`src/rtl/change_dispenser.sv`:
```
// change_dispenser
//   Pays out a refund balance coin by coin through a valid/ack coin hopper.
//   Denominations are chosen greedily (largest first); tubes flagged empty
//   are skipped. Reports completion, coin count and any unpaid shortfall.
//
// Ports
//   clk          system clock, rising edge
//   rst          asynchronous active-low reset
//   refund_req   one-cycle request strobe (ignored while busy)
//   refund_amt   amount to refund, sampled with refund_req
//   coin_empty   per-denomination tube-empty flags, sampled only in SELECT
//   coin_ack     hopper ejected the presented coin (honoured only in ISSUE)
//   coin_valid   coin request presented to the hopper
//   coin_sel     one-hot denomination select, meaningful while coin_valid=1
//   busy         refund in progress
//   done         one-cycle completion pulse
//   fault        last refund ended with value still owed
//   shortfall    value still owed at the end of the last refund
//   coin_count   coins dispensed in the current/last refund (saturates at 31)
//   dbg_state_o  current FSM state, for observation only
//
// Hopper handshake: coin_valid rises with coin_sel already stable and both
// hold unchanged until the cycle coin_ack=1 is sampled at a rising edge;
// coin_valid drops on the following cycle. coin_ack outside ISSUE has no
// effect.
module change_dispenser #(
  parameter int COIN3      = 20,
  parameter int COIN2      = 10,
  parameter int COIN1      = 5,
  parameter int COIN0      = 1,
  parameter int MAX_AMT    = 99,
  parameter int GAP_CYCLES = 2
) (
  input  logic       clk,
  input  logic       rst,
  input  logic       refund_req,
  input  logic [6:0] refund_amt,
  input  logic [3:0] coin_empty,
  input  logic       coin_ack,
  output logic       coin_valid,
  output logic [3:0] coin_sel,
  output logic       busy,
  output logic       done,
  output logic       fault,
  output logic [6:0] shortfall,
  output logic [4:0] coin_count,
  output logic [2:0] dbg_state_o
);

  localparam logic [6:0] C3      = 7'(COIN3);
  localparam logic [6:0] C2      = 7'(COIN2);
  localparam logic [6:0] C1      = 7'(COIN1);
  localparam logic [6:0] C0      = 7'(COIN0);
  localparam logic [6:0] MAX_C   = 7'(MAX_AMT);
  localparam logic [3:0] GAP_RLD = 4'(GAP_CYCLES - 1);

  typedef enum logic [2:0] {
    S_IDLE   = 3'd0,
    S_SELECT = 3'd1,
    S_ISSUE  = 3'd2,
    S_GAP    = 3'd3,
    S_DONE   = 3'd4
  } state_t;

  state_t     state_q, state_d;
  logic [6:0] rem_q, rem_d;
  logic [3:0] gap_q, gap_d;
  logic       valid_q, valid_d;
  logic [3:0] sel_q, sel_d;
  logic       busy_q, busy_d;
  logic       done_q, done_d;
  logic       fault_q, fault_d;
  logic [6:0] short_q, short_d;
  logic [4:0] count_q, count_d;

  // Greedy pick: later (larger) denominations override smaller ones.
  logic       pick_found;
  logic [3:0] pick_sel;
  always_comb begin
    pick_found = 1'b0;
    pick_sel   = 4'b0000;
    if (!coin_empty[0] && C0 <= rem_q) begin pick_found = 1'b1; pick_sel = 4'b0001; end
    if (!coin_empty[1] && C1 <= rem_q) begin pick_found = 1'b1; pick_sel = 4'b0010; end
    if (!coin_empty[2] && C2 <= rem_q) begin pick_found = 1'b1; pick_sel = 4'b0100; end
    if (!coin_empty[3] && C3 <= rem_q) begin pick_found = 1'b1; pick_sel = 4'b1000; end
  end

  // Value of the coin currently presented; sel_q is one-hot in ISSUE.
  logic [6:0] issue_val;
  always_comb begin
    issue_val = 7'd0;
    case (sel_q)
      4'b0001: issue_val = C0;
      4'b0010: issue_val = C1;
      4'b0100: issue_val = C2;
      4'b1000: issue_val = C3;
      default: issue_val = 7'd0;
    endcase
  end

  always_comb begin
    state_d = state_q;
    rem_d   = rem_q;
    gap_d   = gap_q;
    valid_d = valid_q;
    sel_d   = sel_q;
    busy_d  = busy_q;
    done_d  = 1'b0;
    fault_d = fault_q;
    short_d = short_q;
    count_d = count_q;
    case (state_q)
      S_IDLE: begin
        if (refund_req) begin
          // Clip before any truncation so oversize requests pay MAX_AMT.
          rem_d   = (refund_amt > MAX_C) ? MAX_C : refund_amt;
          fault_d = 1'b0;
          short_d = 7'd0;
          count_d = 5'd0;
          busy_d  = 1'b1;
          state_d = S_SELECT;
        end
      end
      S_SELECT: begin
        if (rem_q == 7'd0) begin
          done_d  = 1'b1;
          state_d = S_DONE;
        end else if (pick_found) begin
          sel_d   = pick_sel;
          valid_d = 1'b1;
          state_d = S_ISSUE;
        end else begin
          done_d  = 1'b1;
          fault_d = 1'b1;
          short_d = rem_q;
          state_d = S_DONE;
        end
      end
      S_ISSUE: begin
        if (coin_ack) begin
          // Selection guaranteed issue_val <= rem_q, so no underflow.
          rem_d   = rem_q - issue_val;
          count_d = (count_q == 5'd31) ? count_q : count_q + 5'd1;
          valid_d = 1'b0;
          sel_d   = 4'b0000;
          gap_d   = GAP_RLD;
          state_d = S_GAP;
        end
      end
      S_GAP: begin
        if (gap_q == 4'd0) begin
          state_d = S_SELECT;
        end else begin
          gap_d = gap_q - 4'd1;
        end
      end
      S_DONE: begin
        busy_d  = 1'b0;
        state_d = S_IDLE;
      end
      default: begin
        state_d = S_IDLE;
      end
    endcase
  end

  always_ff @(posedge clk or negedge rst) begin
    if (!rst) begin
      state_q <= S_IDLE;
      rem_q   <= 7'd0;
      gap_q   <= 4'd0;
      valid_q <= 1'b0;
      sel_q   <= 4'b0000;
      busy_q  <= 1'b0;
      done_q  <= 1'b0;
      fault_q <= 1'b0;
      short_q <= 7'd0;
      count_q <= 5'd0;
    end else begin
      state_q <= state_d;
      rem_q   <= rem_d;
      gap_q   <= gap_d;
      valid_q <= valid_d;
      sel_q   <= sel_d;
      busy_q  <= busy_d;
      done_q  <= done_d;
      fault_q <= fault_d;
      short_q <= short_d;
      count_q <= count_d;
    end
  end

  assign coin_valid  = valid_q;
  assign coin_sel    = sel_q;
  assign busy        = busy_q;
  assign done        = done_q;
  assign fault       = fault_q;
  assign shortfall   = short_q;
  assign coin_count  = count_q;
  assign dbg_state_o = state_q;

endmodule

```
`config.mk`:
```
export PLATFORM = ihp-sg13g2
export DESIGN_NAME = change_dispenser
export DESIGN_NICKNAME = d
export VERILOG_FILES = /design/src/rtl/change_dispenser.sv
export SDC_FILE = /design/constraint.sdc
export NUM_CORES = 1
export LEC_CHECK = 0
export BUFFER_PORTS_ARGS = -buffer_cell sg13g2_buf_2
export CORE_ASPECT_RATIO = 0.9
export CORE_MARGIN = 18
export CORE_UTILIZATION = 52
export CTS_BUF_LIST = sg13g2_buf_16
export CTS_CLUSTER_DIAMETER = 120
export DETAILED_ROUTE_END_ITERATION = 16
export PLACE_DENSITY = 0.78
export SYNTH_ARGS = -nofsm -noshare
export SYNTH_HDL_FRONTEND = slang
export SYNTH_SLANG_ARGS = --single-unit
```
`constraint.sdc`:
```
create_clock -name clk -period 1.3 [get_ports clk]
set_input_delay 0 -clock clk [delete_from_list [all_inputs] [get_ports clk]]
set_output_delay 0 -clock clk [all_outputs]
set_load 0.03 [all_outputs]
```
# [After elaboration in Yosys (flattened, before gate mapping)]
# Index checks and enable logic that the tools add are counted.
[op_classes] addsub=3 n_reduce_logical=23 mux=47 n_eq_ne=17 order_cmp=5
[op_table] operator="7-bit two-way mux" n=6
[op_table] operator="4-bit two-way mux" n=8
[op_table] operator="7-bit case mux with 2 select lines" n=2
[op_table] operator="5-bit case mux with 4 select lines" n=1
[op_table] operator="2-bit != test (second input constant)" n=8
[op_table] operator="4-bit case mux with 2 select lines" n=2
[op_table] operator="1-bit two-way mux" n=15
[op_table] operator="3-bit two-way mux" n=5
[op_table] operator="5-bit two-way mux" n=3
[op_table] operator="3-bit case mux with 4 select lines" n=1
[op_table] operator="4-bit AND reduction" n=3
[op_table] operator="5-bit case mux with 2 select lines" n=1
[op_table] operator="2-bit nonzero test" n=5
[op_table] operator="3-bit AND reduction" n=3
[op_table] operator="7-bit greater-than comparator (second input constant)" n=1
[op_table] operator="1-bit by 7-bit less-or-equal comparator with 1-bit output (first input constant)" n=1
[op_table] operator="3-bit by 7-bit less-or-equal comparator with 1-bit output (first input constant)" n=1
[op_table] operator="4-bit by 7-bit less-or-equal comparator with 1-bit output (first input constant)" n=1
[op_table] operator="5-bit by 7-bit less-or-equal comparator with 1-bit output (first input constant)" n=1
[op_table] operator="7-bit zero test" n=1
[op_table] operator="7-bit subtractor" n=1
[op_table] operator="3-bit by 2-bit equality test with 1-bit output (second input constant)" n=2
[op_table] operator="1-bit case mux with 2 select lines" n=3
[op_table] operator="5-bit by 1-bit adder with 5-bit output (second input constant)" n=1
[op_table] operator="13 further kinds" n=19
[totals] in_bits=15 reg_bits=34 wordCells=105 out_inout_bits=23

# [Logic depth before layout (Yosys ltp)]
# Gate-level depths: netlist of run 1.
[logic_depth] word_depth=9 ltp_mapped=8 ltp_nobuf=6

# [Worst setup path before layout of run 1]
# Ideal clock, no wire load.
[synth_path] path_type="register -> register" start="reg sel_q[0] (netlist: coin_sel[0])" end="reg rem_q[6]" t_required_ns=1.173 setup_ns=0.127 synth_period_minus_slack_ns=1.294 path_slack_ns=0.006 t_arrival_ns=1.167 n_path_buf=0 path_stages_with_launch=7 cell_sequence="dfrbpq_1 -> nor2b_1 -> a22oi_1 -> o21ai_1 -> nand4_1 -> mux2_1 -> o21ai_1"
[synth_via] elab_chain_len=5 word_cells_on_any_way=8 classes_between="add/sub: 1; eq/ne: 4; mux: 3"
[synth_rtl] element="start, declared" line_no="69" text="logic [3:0] sel_q, sel_d;"
[synth_rtl] element="start signal, assigned" line_no="184" text="sel_q <= sel_d;"
[synth_rtl] element="4-bit equality test (tied with other cells)" line_no="92" text="case (sel_q)"
[synth_rtl] element="5-bit case mux with 4 select lines (*)" line_no="92"
[synth_rtl] element="7-bit subtractor (*)" line_no="142" text="rem_d = rem_q - issue_val;"
[synth_rtl] element="7-bit two-way mux (*)" line_no="140" text="if (coin_ack) begin"
[synth_rtl] element="7-bit case mux with 2 select lines (*)" line_no="112" text="case (state_q)"
[synth_rtl] element="end signal, assigned" line_no="181" text="rem_q <= rem_d;"
[synth_rtl] element="end, declared" line_no="66" text="logic [6:0] rem_q, rem_d;"
# Every way passes the cells marked *; elsewhere a longest branch is shown, timed or not. The select of a mux whose other input is x is not followed.
# A chain may end at the register's enable or synchronous reset.

# [Worst setup path after layout of run 1]
[layout_path] start="reg rem_q[1]" end="reg short_q[4] (netlist: shortfall[4])"
[layout_via] elab_chain_len=8 word_cells_on_any_way=16 classes_between="order compare: 4; eq/ne: 2; mux: 4; reduce/logical: 6"
[layout_rtl] element="1-bit by 7-bit less-or-equal comparator with 1-bit output" line_no="82" text="if (!coin_empty[0] && C0 <= rem_q) begin pick_found = 1'b1; pick_sel = 4'b0001; end"
[layout_rtl] element="1-bit logical AND" line_no="82"
[layout_rtl] element="1-bit two-way mux" line_no="82"
[layout_rtl] element="1-bit two-way mux" line_no="83" text="if (!coin_empty[1] && C1 <= rem_q) begin pick_found = 1'b1; pick_sel = 4'b0010; end"
[layout_rtl] element="1-bit two-way mux" line_no="84" text="if (!coin_empty[2] && C2 <= rem_q) begin pick_found = 1'b1; pick_sel = 4'b0100; end"
[layout_rtl] element="1-bit two-way mux" line_no="85" text="if (!coin_empty[3] && C3 <= rem_q) begin pick_found = 1'b1; pick_sel = 4'b1000; end"
[layout_rtl] element="2-bit != test (no source line)"
[layout_rtl] element="4-bit AND reduction (no source line) (*)"
[layout_rtl] element="end signal, assigned" line_no="188" text="short_q <= short_d;"
[layout_rtl] element="end, declared" line_no="73" text="logic [6:0] short_q, short_d;"
# Every way passes the cells marked *; elsewhere a longest branch is shown, timed or not.

==> results of run 1 <==
[worst max path at each step]
stage	endpoint	cells past startpoint
floorplan	rem_q[6]$_DFFE_PN0P_	6
global placement	rem_q[6]$_DFFE_PN0P_	6
detailed placement	rem_q[6]$_DFFE_PN0P_	6
CTS	rem_q[5]$_DFFE_PN0P_	8
global route	rem_q[6]$_DFFE_PN0P_	9
finish	shortfall[4]$_DFFE_PN0P_	7
[what timing repair did]
action / in CTS / in global routing
setup buffers: 0 / 7
gates resized for setup: 0 / 7
endpoints found under the setup margin: 0 / 12
[metrics by stage]
step | std cells | setup WS (ns)
after floorplan | 274 | 0.00614
after global placement | 341 | 0.0428
after detailed placement | 341 | -0.00815
after CTS | 356 | 0.00194
after global routing | 363 | -0.0338
final | 363 | 0.0669
[cells in the mapped netlist (5+ instances only)]
library cell  instances  area, um^2
a21o_1                8         102
a21oi_1              16         145
a22oi_1              10         108
and2_1               13         118
buf_1                 7        50.8
dfrbpq_1             34        1670
inv_1                18        98.0
mux2_1                8         145
nand2_1              25         181
nand2b_1              6        54.4
nand3_1              22         200
nand4_1               5        54.4
nor2_1               15         109
nor2b_1              10        90.7
nor3_1                9        81.6
o21ai_1              34         308
or2_1                 5        45.4
[worst reg2reg max path: stages, from the launching register on]
cell and delay (ns):
dfrbpq_1 0.22, nor2_1 0.14, nand3_1 0.12, a21o_1 0.16
a21o_1 0.14, a22oi_1 0.11, buf_4 0.15, o21ai_1 0.07
[power breakdown]
group	internal (mW)	switching, mW
logic	0.811	1.25
clock network	1.02	0.377
registers	1.85	0.214
[routing by layer]
metal / GRT usage, % / up-vias / routed length (um) / share of wire, %
Metal5: 0 / - / 0 / 0
Metal4: 0.310 / 0 / 335 / 3.9
Metal1: - / 1177 / - / -
Metal3: 12.2 / 72 / 3650 / 42
Metal2: 20.4 / 1043 / 4680 / 54
[final cells by class]
cell class              instances  area [um^2]  share of cell area, %
clock inverters                 6         32.7                  0.649
clock buffers                   9          408                   8.12
multi-input cells             211         2090                   41.6
repair buffers                 85          731                   14.5
inverters                      18         98.0                   1.95
flip-flops and latches         34         1670                   33.2
[state kept, by name, summed over array words and instances (netlist names)]
signal       count
coin_valid       1
coin_count       5
dbg_state_o      3
done             1
gap_q            4
busy             1
rem_q            7
shortfall        7
coin_sel         4
fault            1
[cell families (layout without fill, tap and decap cells)]
group	Yosys count	count (layout)	synth area share, %
and+or+nand+nor	130	130	30.0
buffers and inverters	29	118	5.77
muxes	8	8	3.66
xor gates and xnor gates	1	1	0.366
AOI/OAI and AO/OA	72	72	18.2
DFF	34	34	42.0
==> results.cfg, run 1 <==
[floorplanning]
dieArea_um2 = 15200
n_tap_cell = 0
coreArea_um2 = 7280
placementRows = 21
start_util_pct = 54.5
die_y_um = 119
ioPinCount = 38
die-width_um = 128

[finish]
design_area_um2 = 5030
antennaDiodeCount = 0
fill_cells = 368
syn_to_final_growth_pct = 26.9
drive_gt1_share_pct = 18.7
layout.nets = 374
final_common_cell = buf_2
utilization_pct = 69.1
final_cell_mix = 42 x buf_2, 39 x buf_1, 34 x o21ai_1

[worst_setup_path]
reg2reg_to = shortfall[4]$_DFFE_PN0P_
cp.arrival_ns = 1.27
crit_top_cell = a21o_1
cp_cell_sequence = nor2_1 > nand3_1 > a21o_1 > a21o_1 > a22oi_1 > buf_4 > o21ai_1
worst_r2r_path_depth = 7
startpoint_type = flop
crit_required_ns = 1.34
critical-path-max-stage-delay_ns = 0.22
critPathCaptureType = flop
path_max_fanout = 7
crit_family = compound AO/OA/AOI/OAI gates
critical_path.startpoint = rem_q[1]$_DFFE_PN0P_
cpMaxStageDelayCell = dfrbpq_1
r2r_slack_ns = 0.07
worst-path-buf-inv = 1
critPathKind = flop to flop
worstReg2RegStart = rem_q[1]$_DFFE_PN0P_

[min_path]
holdPathStages = 3
min_path_type = primary input to flop
hold_end = busy$_DFFE_PN0P_
holdCritStartpoint = refund_req

[route]
post_drt_wl_per_cell_um = 23.9
drtAntennaViolNets = 0
wirelength_um = 8670
drt_iter0_markers = 156
drt-vias-per-instance = 6.31
drc = 0
dr.pass1.iters = 4
vias = 2292

[cts]
cts_buffers = 9
tritoncts = built
cts_max_level = 3
root_buffer = buf_16
ctsHoldBuffers = 0
clock_latency_ns = 0.16
clk_pin_slew_ns = 0.02
cts_buffer_depth = 2
cts.sinks = 34

[logic_synthesis]
avgSynthCellArea_um2 = 14.5
yosysSeqAreaShare_pct = 42.0
synthesis.nets = 289
synth-main-ff-cell = dfrbpq_1
ys_ff_latch = 34
postSynthCellCount = 274
synth_warnings = 1
syn-cell-area_um2 = 3960
synth.distinct_cells = 33

[sta]
hold_violations = 0
skew_ns = 0.00161
fmax_ghz = 0.811
timing.final.crit_share_pct = 94.9
tns_ns = 0
final.min_clock_period_ns = 1.23
tightest_slew_ns = 0.259
setup_viol = 0
drv_fanout = 0
whs_ns = 0.0594
slew_headroom_pct = 89.7
slew_viol_final = 0

[global_route]
grt_pass1_vias = 2188
grt_antenna_before_repair = 0
grt_start_max_net_pins = 9
grt-ovfl-total = 0
grt_pass1_wl_um = 13600
grt_usage_pct = 8.00

[run]
drv_cap = 0

[placement]
routabilityCongestion = 0.551
place_area_um2 = 4500
port_buffers = 37
place_hpwl_um = 6560

[power_and_ir_drop]
ir_worst_vdd_uv = 8800
power.total_mw = 5.51
p_leak_nw = 172
cellPowerDensity_nw_per_um2 = 1100

[outcome]
status = finished, final reports clean
Power figures use the tool's default switching activity.
==> inputs of run 2 (changes only) <==
--- a/config.mk
+++ b/config.mk
@@ -6,7 +6,6 @@
 export NUM_CORES = 1
 export LEC_CHECK = 0
 export BUFFER_PORTS_ARGS = -buffer_cell sg13g2_buf_2
-export CORE_ASPECT_RATIO = 0.9
 export CORE_MARGIN = 18
 export CORE_UTILIZATION = 52
 export CTS_BUF_LIST = sg13g2_buf_16
==> results.cfg, run 2 (synthesis gave the netlist of run 1 again) <==
[outcome]
status = finished, final reports clean

[cts]
tritoncts = built
root_buffer = buf_16
cts.sinks = 34
ctsHoldBuffers = 0
clk_pin_slew_ns = 0.02
cts_max_level = 3
clock_latency_ns = 0.16
cts_buffers = 9
cts_buffer_depth = 2

[global_route]
grt_start_max_net_pins = 9
grt_pass1_vias = 2239
grt-ovfl-total = 0
grt_usage_pct = 7.99
grt_antenna_before_repair = 0
grt_pass1_wl_um = 13900

[finish]
seq_area_um2 = 1670
stdcell_count = 368
final_common_cell = buf_1
syn_to_final_growth_pct = 28.0
fill_cells = 366
final_cell_mix = 44 x buf_1, 42 x buf_2, 34 x o21ai_1
drive_gt1_share_pct = 19.3
layout.nets = 379
multi_input_area_um2 = 2090
design_area_um2 = 5070
antennaDiodeCount = 0

[sta]
final.min_clock_period_ns = 1.26
hold_violations = 0
slew_viol_final = 0
timing.final.crit_share_pct = 97.2
tightest_slew_ns = 0.243
fin_ws_ns = 0.0369
fmax_ghz = 0.792
slew_headroom_pct = 90.3
setup_viol = 0
skew_ns = 0.00351
drv_fanout = 0

[worst_setup_path]
critPathCaptureType = flop
crit_top_cell = nor4_1
critPathKind = flop to flop
cp_cell_sequence = nor2b_1 > nand3_1 > buf_4 > a21oi_1 > buf_1 > and2_1 > nor4_1 > nor4_1
crit_required_ns = 1.32
path_max_fanout = 7
startpoint_type = flop
worst-path-buf-inv = 2
cpMaxStageDelayCell = dfrbpq_1
critical-path-max-stage-delay_ns = 0.25
cp.arrival_ns = 1.28
crit_family = simple AND/OR/NAND/NOR gates

[run]
drv_cap = 0

[placement]
port_buffers = 37
place_area_um2 = 4510
place_hpwl_um = 6510
place_ws_ns = -0.00172
routabilityCongestion = 0.544
place_inst = 343

[floorplanning]
n_tap_cell = 0
placementRows = 22
start_util_pct = 54.9
dieArea_um2 = 15200
coreArea_um2 = 7220
die-width_um = 123
die_y_um = 123
ioPinCount = 38

[route]
drt_iter0_markers = 197
post_drt_wl_per_cell_um = 23.5
drtAntennaViolNets = 0
drc = 0
dr.pass1.iters = 4
drt-vias-per-instance = 6.38
vias = 2349
wirelength_um = 8650

[power_and_ir_drop]
ir_worst_vdd_uv = 11900
p_leak_nw = 166
power.total_mw = 5.55
cellPowerDensity_nw_per_um2 = 1090

[min_path]
min_path_type = primary input to flop
run 2: cell types whose count changed in the layout (fill, tap and decap cells not counted), sizes merged:
cell and change:
buf +5
run 2: area by class of cell:
cell class              instances  share of cell area (%)
clock buffers                   9                    8.05
clock inverters                 6                   0.644
inverters                      18                    1.97
multi-input cells             211                    41.1
flip-flops and latches         34                    32.9
repair buffers                 90                    15.3
run 2: repair_timing:
item	CTS	global route
setup buffers	5	5
setup endpoints to repair	1	14
gates resized for setup	0	12
pin swaps	2	8
run 2: per-layer routing:
layer,wire length (um),GRT usage (%),vias to the layer above
Metal1,-,-,1178
Metal3,3660,12.2,101
Metal2,4570,20.8,1070
Metal5,0,0,-
Metal4,420,0.0611,0
run 2: final timing paths:
| check | start | slack (ns) | cells after the start | end |
|---|---|---|---|---|
| max | coin_sel[1]$_DFFE_PN0P_ | 0.04 | 8 | rem_q[5]$_DFFE_PN0P_ |
| min | refund_req | 0.05 | 3 | busy$_DFFE_PN0P_ |
| max reg2reg | coin_sel[1]$_DFFE_PN0P_ | 0.04 | 8 | rem_q[5]$_DFFE_PN0P_ |
| min reg2reg | busy$_DFFE_PN0P_ | 0.29 | 2 | busy$_DFFE_PN0P_ |
| max in group asynchronous | rst | 0.90 | 2 | coin_sel[1]$_DFFE_PN0P_ |
| min in group asynchronous | rst | 0.10 | 1 | shortfall[6]$_DFFE_PN0P_ |
run 2: through the flow:
step	hold WS, ns	utilization (%)	setup TNS [ns]
2_1_floorplan	0.0970	-	0
3_5_place_dp	0.216	62.4	-0.00172
3_3_place_gp	0.208	62.4	0
6_report	0.0524	70.2	0
4_1_cts	0.0419	69.0	0
5_1_grt	0.0528	70.2	-0.285
run 2: worst min-delay path: stages:
cell and delay (ns):
buf_2 0.07, nand2_1 0.05, a22oi_1 0.05
run 2: where the power goes:
part / internal [mW] / switching [mW]
sequential: 1.84 / 0.203
clock: 1.02 / 0.375
combinational: 0.845 / 1.27
==> inputs of run 3 (changes only) <==
--- a/config.mk
+++ b/config.mk
@@ -7,11 +7,10 @@
 export LEC_CHECK = 0
 export BUFFER_PORTS_ARGS = -buffer_cell sg13g2_buf_2
 export CORE_MARGIN = 18
-export CORE_UTILIZATION = 52
+export CORE_UTILIZATION = 45
 export CTS_BUF_LIST = sg13g2_buf_16
-export CTS_CLUSTER_DIAMETER = 120
 export DETAILED_ROUTE_END_ITERATION = 16
-export PLACE_DENSITY = 0.78
+export PLACE_DENSITY = 0.69
 export SYNTH_ARGS = -nofsm -noshare
 export SYNTH_HDL_FRONTEND = slang
 export SYNTH_SLANG_ARGS = --single-unit
==> results.cfg, run 3 (synthesis gave the netlist of run 1 again) <==
[finish]
final_cell_mix = 40 x buf_2, 37 x buf_1, 34 x o21ai_1
utilization_pct = 58.9
drive_gt1_share_pct = 18.9
layout.nets = 370
stdcell_count = 359
antennaDiodeCount = 0
syn_to_final_growth_pct = 26.2
fill_cells = 484
final_common_cell = buf_2

[route]
vias = 2158
dr.pass1.iters = 4
drt_iter0_markers = 170
drtAntennaViolNets = 0
wirelength_um = 8230
drt-vias-per-instance = 6.01
drc = 0
post_drt_wl_per_cell_um = 22.9

[worst_setup_path]
worst_r2r_path_depth = 7
crit_required_ns = 1.33
path_max_fanout = 4
cp.arrival_ns = 1.26
cp_cell_sequence = nor2b_1 > nand3_1 > buf_1 > and2_1 > a221oi_1 > a21o_1 > a22oi_1
startpoint_type = flop
critical-path-max-stage-delay_ns = 0.20
critPathCaptureType = flop
cpMaxStageDelayCell = dfrbpq_1
critPathKind = flop to flop

[floorplanning]
die-width_um = 130
die_y_um = 130
start_util_pct = 46.7
coreArea_um2 = 8490
dieArea_um2 = 16900
placementRows = 24
n_tap_cell = 0
ioPinCount = 38

[cts]
ctsHoldBuffers = 0
cts_buffer_depth = 2
cts.sinks = 34
tritoncts = built
root_buffer = buf_16
cts_max_level = 3
clock_latency_ns = 0.16
cts_buffers = 9
clk_pin_slew_ns = 0.02

[sta]
grt_setup_unrepaired = true
slew_headroom_pct = 91.1
drv_fanout = 0
final.min_clock_period_ns = 1.23
skew_ns = 0.00374
tightest_slew_ns = 0.224
setup_viol = 0
tns_ns = 0
fmax_ghz = 0.813
timing.final.crit_share_pct = 94.6
slew_viol_final = 0
hold_violations = 0

[power_and_ir_drop]
ir_worst_vdd_uv = 15500
cellPowerDensity_nw_per_um2 = 1100
p_leak_nw = 246
power.total_mw = 5.49

[outcome]
status = finished, final reports clean

[placement]
place_inst = 342
routabilityCongestion = 0.524
place_hpwl_um = 6520
port_buffers = 37

[global_route]
grt_pass1_wl_um = 13200
grt_usage_pct = 6.93
grt-ovfl-total = 0
grt_antenna_before_repair = 0
grt_start_max_net_pins = 9
grt_pass1_vias = 2164

[min_path]
holdPathStages = 3
min_path_type = primary input to flop

[run]
drv_cap = 0
run 3: changes by cell type in the layout (fill, tap and decap cells not counted), sizes merged:
cell | previous run | this run
buf | 99 | 90
run 3: layout make-up:
type / count / area [um^2] / share of cell area [%]
Sequential cell: 34 / 1670 / 33.4
Multi-Input combinational cell: 211 / 2080 / 41.7
Inverter: 18 / 98.0 / 1.96
Clock buffer: 9 / 408 / 8.16
Clock inverter: 6 / 32.7 / 0.653
Timing Repair Buffer: 81 / 708 / 14.1
run 3: critical path: cells and delay by family, from the launching register on:
family / cells / cell delay [ns]
simple gates: 3 / 0.38
buf+inv: 1 / 0.12
compound gates: 3 / 0.42
flops: 1 / 0.20
run 3: timing repair:
action                     in CTS  in global routing
setup buffers                   0                  2
gates resized for setup         0                  8
setup endpoints to repair       0                  7
run 3: path summary, 6_finish.rpt:
path | startpoint | endpoint | slack, ns
max | coin_sel[1]$_DFFE_PN0P_ | rem_q[4]$_DFFE_PN0P_ | 0.07
min | refund_req | busy$_DFFE_PN0P_ | 0.04
max reg2reg | coin_sel[1]$_DFFE_PN0P_ | rem_q[4]$_DFFE_PN0P_ | 0.07
min reg2reg | busy$_DFFE_PN0P_ | busy$_DFFE_PN0P_ | 0.29
max in group asynchronous | rst | rem_q[1]$_DFFE_PN0P_ | 0.91
min in group asynchronous | rst | coin_count[1]$_DFFE_PN0P_ | 0.09
run 3: per-stage QoR:
step | setup WS [ns] | hold WS [ns] | instance area, um^2
after floorplan | 0.00614 | 0.0970 | 3960
after global placement | 0.0550 | 0.206 | 4530
after CTS | 0.0216 | 0.0374 | 4970
after detailed placement | 0.0371 | 0.211 | 4530
final | 0.0698 | 0.0444 | 5000
after global routing | -0.00844 | 0.0459 | 5000
run 3: routing by layer:
layer / wire length (um) / GRT usage [%]
Metal5: 0 / 0
Metal4: 424 / 0.193
Metal2: 4080 / 17.2
Metal3: 3730 / 11.1
run 3: report_power, final:
group | total [mW] | internal, mW | switching (mW)
Sequential | 2.07 | 1.85 | 0.220
Combinational | 2.03 | 0.823 | 1.21
Clock | 1.39 | 1.02 | 0.375
Total | 5.49 | 3.69 | 1.80
